<file path="config.mk">
export PLATFORM = asap7
export DESIGN_NAME = guess_game_core
export DESIGN_NICKNAME = d
export VERILOG_FILES = /design/src/rtl/guess_game_core.sv
export SDC_FILE = /design/constraint.sdc
export NUM_CORES = 1
export LEC_CHECK = 0
export BUFFER_PORTS_ARGS = -buffer_cell BUFx4_ASAP7_75t_R
export CAP_MARGIN = 40
export CORE_MARGIN = 1
export CORE_UTILIZATION = 61
export CORNER = TC
export DETAILED_ROUTE_END_ITERATION = 10
export PLACE_DENSITY = 0.91
export REMOVE_ABC_BUFFERS = 1
export SETUP_SLACK_MARGIN = 15.0
export SLEW_MARGIN = 10
export SYNTH_ARGS = -nofsm -noshare
export SYNTH_HDL_FRONTEND = slang
export SYNTH_SLANG_ARGS = --single-unit
</file>
<file path="constraint.sdc">
# times in ps, capacitances in fF
create_clock -name clk -period 1190 [get_ports clk]
set_input_delay 297.5 -clock clk [delete_from_list [all_inputs] [get_ports clk]]
set_output_delay 297.5 -clock clk [all_outputs]
set_load 5 [all_outputs]
</file>
<file path="src/rtl/guess_game_core.sv">
// guess_game_core
//   Two-player number-guessing engine. Player A keys in a secret sequence of
//   symbols, then player B gets up to MAX_TURNS guesses. Every submitted guess
//   is scored for per-position hits and a length comparison. The block sits
//   between the debounced push-button front end and the display logic.
//
// Ports
//   clk           system clock, all state on the rising edge
//   reset         asynchronous, active-high; clears all state
//   key           debounced level key inputs, bit i = symbol i
//   enter         debounced level enter key
//   secret_map    bit [k*MAX_LEN+p] set when secret position p holds symbol k
//   guess_map     same layout for the guess being entered
//   secret_len    symbols stored in the secret
//   guess_len     symbols stored in the current guess
//   phase         0=SECRET, 1=GUESS (also during scoring), 2=WIN, 3=LOSE
//   result_valid  one-cycle pulse when a guess has been scored
//   hits          matching positions below min(secret_len, guess_len)
//   equal/bigger/smaller  length comparison of the last scored guess
//   turns_used    guesses scored without a win
//   win / lose    terminal-state flags
module guess_game_core #(
  parameter int  NUM_KEYS  = 4,
  parameter int  MAX_LEN   = 7,
  parameter int  MIN_LEN   = 4,
  parameter int  MAX_TURNS = 3,
  localparam int LW        = $clog2(MAX_LEN + 1),
  localparam int TW        = $clog2(MAX_TURNS + 1)
) (
  input  logic                        clk,
  input  logic                        reset,
  input  logic [NUM_KEYS-1:0]         key,
  input  logic                        enter,
  output logic [NUM_KEYS*MAX_LEN-1:0] secret_map,
  output logic [NUM_KEYS*MAX_LEN-1:0] guess_map,
  output logic [LW-1:0]               secret_len,
  output logic [LW-1:0]               guess_len,
  output logic [1:0]                  phase,
  output logic                        result_valid,
  output logic [LW-1:0]               hits,
  output logic                        equal,
  output logic                        bigger,
  output logic                        smaller,
  output logic [TW-1:0]               turns_used,
  output logic                        win,
  output logic                        lose
);

  localparam int MW = NUM_KEYS * MAX_LEN;

  // Low two bits of the architectural states are the phase code; SCORE is
  // internal and reports as GUESS.
  localparam logic [2:0] ST_SECRET = 3'd0;
  localparam logic [2:0] ST_GUESS  = 3'd1;
  localparam logic [2:0] ST_WIN    = 3'd2;
  localparam logic [2:0] ST_LOSE   = 3'd3;
  localparam logic [2:0] ST_SCORE  = 3'd4;

  localparam logic [LW-1:0] LEN_MAX   = LW'(MAX_LEN);
  localparam logic [LW-1:0] LEN_MIN   = LW'(MIN_LEN);
  localparam logic [TW-1:0] TURNS_MAX = TW'(MAX_TURNS);

  logic [2:0]          state_q, state_d;
  logic [NUM_KEYS-1:0] key_q;
  logic                enter_q;
  logic [MW-1:0]       secret_map_q, secret_map_d;
  logic [MW-1:0]       guess_map_q, guess_map_d;
  logic [LW-1:0]       secret_len_q, secret_len_d;
  logic [LW-1:0]       guess_len_q, guess_len_d;
  logic [LW-1:0]       hits_q, hits_d;
  logic                equal_q, equal_d;
  logic                bigger_q, bigger_d;
  logic                smaller_q, smaller_d;
  logic [TW-1:0]       turns_used_q, turns_used_d;
  logic                result_valid_q, result_valid_d;

  logic [NUM_KEYS-1:0] key_edge;
  logic                enter_edge;
  logic                key_single;
  logic [LW-1:0]       hits_c;
  logic                win_c;

  // Sets the bit for every symbol in sym at position pos; callers pass a
  // one-hot sym, so exactly one bit is added.
  function automatic logic [MW-1:0] store_symbol(input logic [MW-1:0]       map,
                                                 input logic [NUM_KEYS-1:0] sym,
                                                 input logic [LW-1:0]       pos);
    logic [MW-1:0] res;
    res = map;
    for (int k = 0; k < NUM_KEYS; k++) begin
      for (int p = 0; p < MAX_LEN; p++) begin
        if (sym[k] && (pos == LW'(p))) res[k*MAX_LEN+p] = 1'b1;
      end
    end
    return res;
  endfunction

  // Positions beyond either length are all-zero in that map, so a plain
  // per-position AND already restricts the count to p < min(lengths).
  function automatic logic [LW-1:0] count_hits(input logic [MW-1:0] s_map,
                                               input logic [MW-1:0] g_map);
    logic [LW-1:0] cnt;
    logic          match;
    cnt = '0;
    for (int p = 0; p < MAX_LEN; p++) begin
      match = 1'b0;
      for (int k = 0; k < NUM_KEYS; k++) begin
        match = match | (s_map[k*MAX_LEN+p] & g_map[k*MAX_LEN+p]);
      end
      if (match) cnt = cnt + LW'(1);
    end
    return cnt;
  endfunction

  assign key_edge   = key & ~key_q;
  assign enter_edge = enter & ~enter_q;
  // Chords (several simultaneous key edges) carry no usable symbol.
  assign key_single = $onehot(key_edge);

  assign hits_c = count_hits(secret_map_q, guess_map_q);
  assign win_c  = (guess_len_q == secret_len_q) && (hits_c == secret_len_q);

  // NOTE: every variable gets its hold value before the case statement, so no
  // path through the block leaves one unassigned and no latch is inferred.
  always_comb begin
    state_d        = state_q;
    secret_map_d   = secret_map_q;
    guess_map_d    = guess_map_q;
    secret_len_d   = secret_len_q;
    guess_len_d    = guess_len_q;
    hits_d         = hits_q;
    equal_d        = equal_q;
    bigger_d       = bigger_q;
    smaller_d      = smaller_q;
    turns_used_d   = turns_used_q;
    result_valid_d = 1'b0;

    case (state_q)
      ST_SECRET: begin
        if (secret_len_q == LEN_MAX) begin
          state_d = ST_GUESS;
        end else if (enter_edge) begin
          // Enter wins over a coincident key edge; the key edge is dropped.
          if (secret_len_q >= LEN_MIN) state_d = ST_GUESS;
        end else if (key_single) begin
          secret_map_d = store_symbol(secret_map_q, key_edge, secret_len_q);
          secret_len_d = secret_len_q + LW'(1);
        end
      end

      ST_GUESS: begin
        if (enter_edge) begin
          if (guess_len_q >= LEN_MIN) state_d = ST_SCORE;
        end else if (key_single && (guess_len_q != LEN_MAX)) begin
          guess_map_d = store_symbol(guess_map_q, key_edge, guess_len_q);
          guess_len_d = guess_len_q + LW'(1);
        end
      end

      ST_SCORE: begin
        hits_d         = hits_c;
        equal_d        = (guess_len_q == secret_len_q);
        bigger_d       = (secret_len_q > guess_len_q);
        smaller_d      = (secret_len_q < guess_len_q);
        result_valid_d = 1'b1;
        if (win_c) begin
          state_d = ST_WIN;
        end else begin
          turns_used_d = turns_used_q + TW'(1);
          if (turns_used_d == TURNS_MAX) begin
            state_d = ST_LOSE;
          end else begin
            state_d     = ST_GUESS;
            guess_map_d = '0;
            guess_len_d = '0;
          end
        end
      end

      default: ; // WIN and LOSE are terminal; only reset leaves them
    endcase
  end

  // NOTE: state registers use non-blocking assignments so every flop samples
  // the pre-edge values regardless of statement order.
  // NOTE: the symbol maps are plain flops, not a RAM, and are cleared on reset
  // so a new game never shows a stale secret.
  always_ff @(posedge clk or posedge reset) begin
    if (reset) begin
      state_q        <= ST_SECRET;
      key_q          <= '0;
      enter_q        <= 1'b0;
      secret_map_q   <= '0;
      guess_map_q    <= '0;
      secret_len_q   <= '0;
      guess_len_q    <= '0;
      hits_q         <= '0;
      equal_q        <= 1'b0;
      bigger_q       <= 1'b0;
      smaller_q      <= 1'b0;
      turns_used_q   <= '0;
      result_valid_q <= 1'b0;
    end else begin
      state_q        <= state_d;
      key_q          <= key;
      enter_q        <= enter;
      secret_map_q   <= secret_map_d;
      guess_map_q    <= guess_map_d;
      secret_len_q   <= secret_len_d;
      guess_len_q    <= guess_len_d;
      hits_q         <= hits_d;
      equal_q        <= equal_d;
      bigger_q       <= bigger_d;
      smaller_q      <= smaller_d;
      turns_used_q   <= turns_used_d;
      result_valid_q <= result_valid_d;
    end
  end

  assign secret_map   = secret_map_q;
  assign guess_map    = guess_map_q;
  assign secret_len   = secret_len_q;
  assign guess_len    = guess_len_q;
  assign phase        = (state_q == ST_SCORE) ? 2'd1 : state_q[1:0];
  assign result_valid = result_valid_q;
  assign hits         = hits_q;
  assign equal        = equal_q;
  assign bigger       = bigger_q;
  assign smaller      = smaller_q;
  assign turns_used   = turns_used_q;
  assign win          = (state_q == ST_WIN);
  assign lose         = (state_q == ST_LOSE);

endmodule

</file>
==> results of run 1 <==
==> per-layer routing <==
| layer | global-route usage | up-vias | routed length, microns | part of all wire |
|---|---|---|---|---|
| M7 | 0 | - | 0 | 0 |
| M6 | 0 | 0 | 0 | 0 |
| M5 | 0.0351 | 0 | 49 | 0.039 |
| M4 | 0.0307 | 64 | 154 | 0.12 |
| M3 | 0.216 | 338 | 637 | 0.51 |
| M2 | 0.247 | 2355 | 413 | 0.33 |
| M1 | - | 1555 | - | - |
==> power by group through the flow <==
stage	combinational [mW]	clock, mW	sequential (mW)
after global routing	0.223	0.0517	0.133
final	0.215	0.0494	0.131
after floorplan	0.162	0	0.130
after detailed placement	0.215	0	0.133
after CTS	0.216	0.0493	0.131
after global placement	0.211	0	0.133
==> cells by family after synthesis <==
| logic type | Yosys count | share of synthesized area |
|---|---|---|
| AOI/OAI and AO/OA | 122 | 0.229 |
| buffers and inverters | 97 | 0.0840 |
| and+or+nand+nor | 91 | 0.133 |
| DFF | 79 | 0.493 |
| xor gates and xnor gates | 16 | 0.0425 |
| adders and majority gates | 7 | 0.0175 |
| other | 1 | 0.000720 |
==> path summary, 6_finish.rpt <==
path                       slack, ps                      start  cells after the start                   endpoint
setup / recovery                 568   guess_map[8]$_DFFE_PP0P_                     13  guess_map[10]$_DFFE_PP0P_
hold / removal                    53  secret_map[0]$_DFFE_PP0P_                      1  secret_map[0]$_DFFE_PP0P_
setup reg to reg                 568   guess_map[8]$_DFFE_PP0P_                     13  guess_map[10]$_DFFE_PP0P_
hold reg to reg                   53  secret_map[0]$_DFFE_PP0P_                      1  secret_map[0]$_DFFE_PP0P_
max in group asynchronous        822                      reset                      4  guess_map[18]$_DFFE_PP0P_
min in group asynchronous        264                      reset                      3          equal$_DFFE_PP0P_
==> cells in the final DEF (no fill, tap or decap), drive strengths merged, types with 10 or more instances in the layout <==
cell,netlist,layout
NOR2,10,10
AO21,28,28
OA21,21,21
NAND2,35,35
DFFASRHQN,79,79
AND3,12,12
TIEHI,1,79
OAI21,31,31
INV,76,79
OR3,14,14
AOI21,21,21
BUF,21,97
XNOR2,13,13
==> synthesized netlist by cell type, types with 2 or more instances <==
master and instances:
OR3x1 14, AO22x1 3, FAx1 2, XNOR2x2 12
OAI22x1 7, DFFASRHQNx1 79, BUFx3 2, AOI221x1 5
OA211x2 2, OR2x2 8, AND3x1 12, AND2x2 8
AOI21x1 21, OAI21x1 31, NOR2x1 10, OA21x2 21
MAJx2 5, AO221x1 2, NAND2x1 35, AO21x1 28
INVx1 66, XOR2x2 3, BUFx2 18, INVx2 10
==> metrics by stage <==
stage / setup slack [ps] / std cells / total power [mW]
4_1_cts: 573 / 642 / 0.395
3_5_place_dp: 551 / 626 / 0.348
6_report: 568 / 642 / 0.395
2_1_floorplan: 452 / 470 / 0.291
5_1_grt: 550 / 642 / 0.407
3_3_place_gp: 558 / 625 / 0.343
==> final cells by class <==
| cell class | instances | area share |
|---|---|---|
| sequential | 79 | 0.398 |
| tap | 72 | 0.0279 |
| multi-input combinational | 236 | 0.341 |
| inverter | 76 | 0.0463 |
| clock buffer | 13 | 0.0188 |
| clock inverter | 3 | 0.00349 |
| tie | 79 | 0.0459 |
| timing repair buffer | 84 | 0.118 |
==> flip-flops by register name (all words and copies together), names as in the netlist <==
| signal | cells |
|---|---|
| secret_map | 28 |
| secret_len | 3 |
| result_valid | 1 |
| key_q | 4 |
| guess_map | 28 |
| smaller | 1 |
| enter_q | 1 |
| guess_len | 3 |
| hits | 3 |
| turns_used | 2 |
| bigger | 1 |
| state_q | 3 |
| equal | 1 |
==> worst register-to-register path, stage delays in order (launching register included) <==
cell         delay (ps)
DFFASRHQNx1          80
OAI22x1              24
AOI221x1             26
XOR2x2               43
XNOR2x2              39
FAx1                 80
FAx1                 45
XOR2x2               33
XNOR2x2              36
XNOR2x2              28
AND3x1               40
AOI211x1             24
BUFx3                61
AOI21x1              40
==> flow_summary.toml, run 1 <==
[power_and_ir_drop]
p_leak_nw = 57.5
ir_worst_vdd_uv = 2600
p_per_area_nw_per_um2 = 5250
sw_frac_of_total = 0.435
comb_power_share = 0.544
p_clk_frac = 0.125
intPower_mw = 0.223
p_sw_mw = 0.172
p_seq_frac = 0.331

[setup_path]
worst_setup_path_start_kind = "register"
critPathRequiredTime_ps = 1234
worstPathArrival_ps = 666
crit_chain = "OAI22x1 -> AOI221x1 -> XOR2x2 -> XNOR2x2 -> FAx1 -> FAx1 -> XOR2x2 -> XNOR2x2 -> XNOR2x2 -> AND3x1 -> AOI211x1 -> BUFx3 -> AOI21x1"
endpoint_kind = "register"
worst-path-buf-inv = 1
crit_type = "reg -> reg"
cpPeakStageDelay_ps = 80
crit_top_cell = "XNOR2x2"
crit_family = "XOR/XNOR gates"
cp_max_fo = 29
crit_slowest_cell = "DFFASRHQNx1"

[yosys]
synth_seq_cells = 79
ys_types = 33
seq_area_frac_synth = 0.493
syn_avg_cell_area_sq_um = 0.147
synthFlopType = "DFFASRHQNx1"
synth.area.top_cells = "DFFASRHQNx1 49%, OAI21x1 6.0%, NAND2x1 5.0%"
yosysTopAreaCell = "DFFASRHQNx1"
synth_top_area_frac = 0.493
synth-async-reset-ratio = 1.00
synth_area_sq_um = 60.8
syn_inst = 413
yosysWarnings = 1

[clock_tree]
h-tree-depth = 3
worstSkewPairLatency_ps = 67
postCtsSetupBuffers = 0
cts_resized = 0
clk_pin_slew_worst_paths_ps = 39
clock_sinks = 79
numCtsBuffers = 9
ctsHoldBuffers = 0
cts_tree = "built"
cts_root_buffer = "BUFx2"
cts_buffer_depth = 2

[floorplanning]
rows = 36
start_util = 0.629
die_height_microns = 12.0
die_area_sq_um = 143
dieWidth_microns = 12.0
fp.coreArea_sq_um = 96.6
pin_count = 82

[routing]
detail-route-antenna-nets = 0
num_vias = 4312
dr.pass1.iters = 4
drt_wl_total_mm = 1.25
via_per_inst = 6.72
drtIter0Drc = 98
drcViolationCount = 0
wl_per_cell_microns = 1.95

[timing]
setup_viol_count_final = 0
fmax_ghz = 1.61
rsz0062_at_grt = "no"
fin_crit_sh = 0.523
slew_violations = 0
tightest_slew_ps = 225
period_minus_slack_ps = 622
max_slew_margin = 0.296
hold_violations = 0
clock_skew_ps = 7.50
timing.hold.ws_ps = 53.0
setup_tns_ps = 0

[global_routing]
grt_pass1_vias = 3990
grt_pass1_wl_mm = 2.01
grt_max_degree = 44
grt_overflow = 0
grt_util_all_layers = 0.107

[run_status]
status = "completed"

[final_layout]
multi_input_area_sq_um = 25.7
final_cell_area_sq_um = 75.2
finish.utilization = 0.779
fillers = 468
syn2layout_area_growth_pct = 23.8
drive_gt1_frac = 0.298
fin_nets = 574
antenna_cells = 0
ff_latch_area_sq_um = 29.9

[placed_design]
io_buffers = 81
place_area_sq_um = 73.5
place_congestion = 0.589
dp_hpwl_microns = 950

[job]
drv_cap = 0

[min_path]
hold_path.class = "reg -> reg"
(Power assumes the default switching activity.)
==> run 2: changes to the inputs <==
--- a/config.mk
+++ b/config.mk
@@ -5,13 +5,14 @@
 export SDC_FILE = /design/constraint.sdc
 export NUM_CORES = 1
 export LEC_CHECK = 0
+export ABC_AREA = 1
 export BUFFER_PORTS_ARGS = -buffer_cell BUFx4_ASAP7_75t_R
 export CAP_MARGIN = 40
 export CORE_MARGIN = 1
-export CORE_UTILIZATION = 61
+export CORE_UTILIZATION = 52
 export CORNER = TC
 export DETAILED_ROUTE_END_ITERATION = 10
-export PLACE_DENSITY = 0.91
+export PLACE_DENSITY = 0.82
 export REMOVE_ABC_BUFFERS = 1
 export SETUP_SLACK_MARGIN = 15.0
 export SLEW_MARGIN = 10
==> constraint.sdc (replaced) <==
# times in ps, capacitances in fF
create_clock -name clk -period 530 [get_ports clk]
set_input_delay 132.5 -clock clk [delete_from_list [all_inputs] [get_ports clk]]
set_output_delay 132.5 -clock clk [all_outputs]
set_load 5 [all_outputs]
==> run 2 against run 1 <==
  * Register-to-register slack lost 560 ps
  * Final area grew 14%
  * Critical path depth grew 3
  * Largest cell class is now multi-input gates
==> flow_summary.toml, run 2 <==
[clock_tree]
worstSkewPairLatency_ps = 64
h-tree-depth = 3
ctsHoldBuffers = 0
numCtsBuffers = 9
clk_pin_slew_worst_paths_ps = 23
clock_sinks = 79
cts_tree = "built"
cts_buffer_depth = 2
cts_root_buffer = "BUFx4"

[timing]
rsz0062_at_grt = "yes"
clock_skew_ps = 4.24
slew_violations = 0
setup_tns_ps = 0
fin_crit_sh = 0.989
tightest_slew_ps = 205
fmax_ghz = 1.91
hold_violations = 0
timing.hold.ws_ps = 58.9
setup_viol_count_final = 0
period_minus_slack_ps = 524
max_slew_margin = 0.358

[final_layout]
antenna_cells = 0
fillers = 684
fin_nets = 699
final_common_cell = "INVx1"
syn2layout_area_growth_pct = 24.6
final_cell_mix = "107 x INVx1, 90 x BUFx4, 79 x DFFASRHQNx1, 79 x TIEHIx1, 66 x AO21x1"
drive_gt1_frac = 0.302

[floorplanning]
dieWidth_microns = 13.5
die_height_microns = 13.5
fp.coreArea_sq_um = 130
rows = 42
die_area_sq_um = 183
pin_count = 82
start_util = 0.532

[yosys]
synthFlopType = "DFFASRHQNx1"
ys_types = 33
syn_avg_cell_area_sq_um = 0.135
synth.area.top_cells = "DFFASRHQNx1 43%, AO21x1 8.4%, OAI21x1 6.9%"
syn_inst = 511
synth_top_area_frac = 0.434
synth.most_common_cell = "INVx1"
seq_area_frac_synth = 0.434
synth_area_sq_um = 69.0
synth_seq_cells = 79
yosysTopAreaCell = "DFFASRHQNx1"
synth-async-reset-ratio = 1.00
yosysWarnings = 1
synth_commonest_cells = "108 x INVx1, 79 x DFFASRHQNx1, 66 x AO21x1"

[setup_path]
crit_slowest_cell = "DFFASRHQNx1"
cp_max_fo = 11
crit_chain = "NOR2x2 -> NOR2x2 -> NAND2x2 -> XOR2x2 -> XOR2x2 -> FAx1 -> BUFx3 -> FAx1 -> XOR2x2 -> NAND2x1 -> AOI21x1 -> NAND2x2 -> OAI21x1 -> BUFx10 -> OAI21x1 -> NAND2x2"
worstPathArrival_ps = 570
crit_type = "reg -> reg"
critPathRequiredTime_ps = 575
endpoint_kind = "register"
worst_setup_path_start_kind = "register"
cpPeakStageDelay_ps = 74

[placed_design]
dp_hpwl_mm = 1.08
io_buffers = 81
place_congestion = 0.572

[routing]
drcViolationCount = 0
drtIter0Drc = 101
num_vias = 4987
detail-route-antenna-nets = 0
drt_wl_total_mm = 1.44
via_per_inst = 6.42
dr.pass1.iters = 3
wl_per_cell_microns = 1.86

[power_and_ir_drop]
power_mw = 1.28
ir_worst_vdd_uv = 4070
p_per_area_nw_per_um2 = 14900
sw_frac_of_total = 0.481
p_seq_frac = 0.246
p_sw_mw = 0.616
p_clk_frac = 0.084
comb_power_share = 0.669
p_leak_nw = 65.8
intPower_mw = 0.663

[global_routing]
grt_util_all_layers = 0.100
grt_max_degree = 41
grt_pass1_vias = 4642
grt_pass1_wl_mm = 2.29
grt_overflow = 0

[min_path]
hold_path.class = "reg -> reg"

[job]
drv_cap = 0

[run_status]
status = "completed"
[run 2: layout make-up]
cell class,count,area [sq um],area share
tap,84,2.45,0.0285
sequential,79,29.9,0.348
timing repair buffer,107,10.9,0.127
multi-input combinational,293,32.1,0.374
clock buffer,14,1.55,0.0180
inverter,121,5.55,0.0646
tie,79,3.46,0.0402
[run 2: what timing repair did]
item | 4_1_cts | 5_1_grt
setup endpoints to repair | 18 | 33
gates cloned | 0 | 2
setup buffers | 2 | 4
resized for setup | 1 | 6
pin swaps | 1 | 5
[run 2: cell families (layout without fill, tap and decap cells)]
group	after synthesis	count (layout)	share of synthesized area
buf+inv	138	242	0.102
simple gates	141	141	0.221
compound gates	140	140	0.214
fa+ha+maj	2	2	0.00592
flops	79	79	0.434
other cells	1	79	0.000634
xor+xnor	10	10	0.0232
[run 2: metrics by stage]
| step | utilization | cell area [sq um] | cells | setup WS (ps) |
|---|---|---|---|---|
| detailed placement | 0.643 | 83.4 | 755 | 9.87 |
| floorplan | - | 70.9 | 572 | -164 |
| CTS | 0.656 | 85.2 | 771 | 10.5 |
| global placement | 0.643 | 83.4 | 755 | 16.5 |
| global route | 0.662 | 85.9 | 777 | -11.3 |
| finish | 0.662 | 85.9 | 777 | 5.66 |
[run 2: worst max-delay path: cells and delay by family (launching register included)]
kind	cells	cell delay, ps
AOI/OAI and AO/OA	3	64
adders and majority gates	2	102
buffers and inverters	2	66
and+or+nand+nor	6	84
xor gates and xnor gates	3	109
DFF	1	74
[run 2: power groups by stage]
stage                     registers (mW)  clock network [mW]  logic, mW
after global placement             0.318                   0      0.810
after floorplan                    0.315                   0      0.613
after global routing               0.319               0.115      0.889
after detailed placement           0.320                   0      0.821
after CTS                          0.315               0.109      0.837
final                              0.315               0.108      0.856
[run 2: per-layer routing]
layer	routed length, microns	GRT usage	vias up
M7	0	0	-
M6	0	0	0
M5	41	0.0277	2
M4	173	0.0294	60
M3	749	0.209	347
M2	476	0.225	2715
M1	-	-	1863
[run 2: path summary, 6_finish.rpt]
kind	slack, ps	start	cells past startpoint	end
max in group asynchronous	287	reset	3	guess_map[2]$_DFFE_PP0P_
max reg2reg	6	secret_map[22]$_DFFE_PP0P_	16	guess_map[12]$_DFFE_PP0P_
min	59	smaller$_DFFE_PP0P_	1	smaller$_DFFE_PP0P_
min reg2reg	59	smaller$_DFFE_PP0P_	1	smaller$_DFFE_PP0P_
min in group asynchronous	103	reset	2	result_valid$_DFF_PP0_
max	6	secret_map[22]$_DFFE_PP0P_	16	guess_map[12]$_DFFE_PP0P_
==> run 3: changes to the inputs <==
--- a/config.mk
+++ b/config.mk
@@ -8,6 +8,7 @@
 export ABC_AREA = 1
 export BUFFER_PORTS_ARGS = -buffer_cell BUFx4_ASAP7_75t_R
 export CAP_MARGIN = 40
+export CORE_ASPECT_RATIO = 0.7
 export CORE_MARGIN = 1
 export CORE_UTILIZATION = 52
 export CORNER = TC
==> run 3 against run 2 <==
  * Die area is 0.41% higher
  * Register-to-register slack gained 6 ps
  * Flip-flop and latch count is the same
  * Maximum frequency is 1.1% higher
  * Largest cell class unchanged
  * Sequential share of layout area up 0.095 points
  * Wire length is 1.0% higher
  * Global-route usage rose by 0.11 points
  * Critical endpoint is now guess_map[13]$_DFFE_PP0P_
  * Combinational power about the same
  * Final area is 0.27% lower
  * Critical path depth is 1 higher
==> flow_summary.toml, run 3 (same netlist as run 2, synthesis figures left out) <==
[run_status]
status = "completed"

[power_and_ir_drop]
sw_frac_of_total = 0.481
p_sw_mw = 0.620
ir_worst_vdd_uv = 4680
p_per_area_nw_per_um2 = 15000
p_clk_frac = 0.089
p_seq_frac = 0.245
intPower_mw = 0.668
power_mw = 1.29
comb_power_share = 0.666
p_leak_nw = 66.1

[setup_path]
crit_type = "reg -> reg"
worstPathArrival_ps = 564
cp_max_fo = 8
worst_setup_path_start_kind = "register"
endpoint_kind = "register"
critPathRequiredTime_ps = 576

[final_layout]
final_common_cell = "INVx1"
syn2layout_area_growth_pct = 24.2
antenna_cells = 0
final_cell_mix = "107 x INVx1, 90 x BUFx4, 79 x DFFASRHQNx1, 79 x TIEHIx1, 66 x AO21x1"
drive_gt1_frac = 0.301
fin_nets = 700

[timing]
setup_ws_ps = 11.2
slew_violations = 0
rsz0062_at_grt = "yes"
period_minus_slack_ps = 519
fin_crit_sh = 0.979
hold_violations = 0
tightest_slew_ps = 212
timing.hold.ws_ps = 57.3
setup_viol_count_final = 0
clock_skew_ps = 3.85
fmax_ghz = 1.93
max_slew_margin = 0.337

[placed_design]
dp_slack_ps = 6.30
io_buffers = 81
place_congestion = 0.585
dp_hpwl_mm = 1.11

[floorplanning]
pin_count = 82
fp.coreArea_sq_um = 130
die_area_sq_um = 184
die_height_microns = 11.6
start_util = 0.532
rows = 35
dieWidth_microns = 15.8

[global_routing]
grt_overflow = 0
grt_max_degree = 46
grt_pass1_vias = 4751
grt_util_all_layers = 0.102
grt_pass1_wl_mm = 2.37

[routing]
via_per_inst = 6.49
drt_wl_total_mm = 1.46
detail-route-antenna-nets = 0
dr.pass1.iters = 4
num_vias = 4966
wl_per_cell_microns = 1.90
drtIter0Drc = 153
drcViolationCount = 0

[clock_tree]
numCtsBuffers = 9
worstSkewPairLatency_ps = 64
h-tree-depth = 3
ctsHoldBuffers = 0
cts_buffer_depth = 2
clock_sinks = 79
cts_root_buffer = "BUFx4"
clk_pin_slew_worst_paths_ps = 24
cts_tree = "built"

[min_path]
hold_path.class = "reg -> reg"

[job]
drv_cap = 0
-- run 3: cell types whose count changed in the layout (fill, tap and decap cells not counted), sizes merged --
cell	change
INV	+2
-- run 3: worst paths after layout --
kind	endpoint	slack (ps)	start	depth (start not counted)
hold reg to reg	smaller$_DFFE_PP0P_	57	smaller$_DFFE_PP0P_	1
setup reg to reg	guess_map[13]$_DFFE_PP0P_	11	secret_map[1]$_DFFE_PP0P_	17
hold / removal	smaller$_DFFE_PP0P_	57	smaller$_DFFE_PP0P_	1
max in group asynchronous	secret_map[11]$_DFFE_PP0P_	316	reset	3
min in group asynchronous	secret_map[7]$_DFFE_PP0P_	107	reset	2
setup / recovery	guess_map[13]$_DFFE_PP0P_	11	secret_map[1]$_DFFE_PP0P_	17
-- run 3: layer usage --
layer  vias to the layer above  wire length, microns  global-route usage
M7                           -                     0                   0
M6                           0                     0                   0
M5                           0                    41              0.0250
M4                          59                   212              0.0447
M3                         352                   693               0.197
M2                        2689                   510               0.233
M1                        1866                     -                   -
-- run 3: layout make-up --
type / count / area [sq um]
clock inverter: 2 / 0.146
fill: 681 / 43.9
clock buffer: 13 / 1.57
multi-input combinational: 293 / 32.0
tie: 79 / 3.46
inverter: 121 / 5.55
tap: 70 / 2.04
sequential: 79 / 29.9
timing repair buffer: 108 / 11.0
-- run 3: critical path: stages (launching register included) --
cell         delay, ps
DFFASRHQNx1         74
NOR2x2              18
NOR2x2              15
NAND2x2             15
XOR2x2              28
XOR2x2              36
FAx1                44
BUFx3               27
FAx1                57
XOR2x2              44
NAND2x1             11
AOI21x1             18
NAND2x2             12
OAI21x1             18
BUFx6f              29
BUFx6f              23
OAI21x1             15
NAND2x2             12
-- run 3: power groups by stage --
stage	clock network [mW]	registers [mW]	logic, mW
2_1_floorplan	0	0.315	0.613
3_3_place_gp	0	0.320	0.814
3_5_place_dp	0	0.321	0.824
4_1_cts	0.116	0.315	0.861
5_1_grt	0.121	0.320	0.893
6_report	0.114	0.315	0.858
-- run 3: per-stage QoR --
stage          instance area (sq um)  TNS (ps)  utilization  cells
2_1_floorplan                   70.9     -5075            -    572
3_3_place_gp                    83.1         0        0.641    742
3_5_place_dp                    83.1         0        0.641    742
4_1_cts                         85.8         0        0.662    766
5_1_grt                         85.7     -15.0        0.661    765
6_report                        85.7         0        0.661    765
-- run 3: what timing repair did --
| action | CTS | global route |
|---|---|---|
| pin swaps | 1 | 4 |
| gates cloned | 3 | 0 |
| gates resized for setup | 6 | 0 |
| setup buffers | 6 | 0 |
| setup endpoints to repair | 29 | 31 |
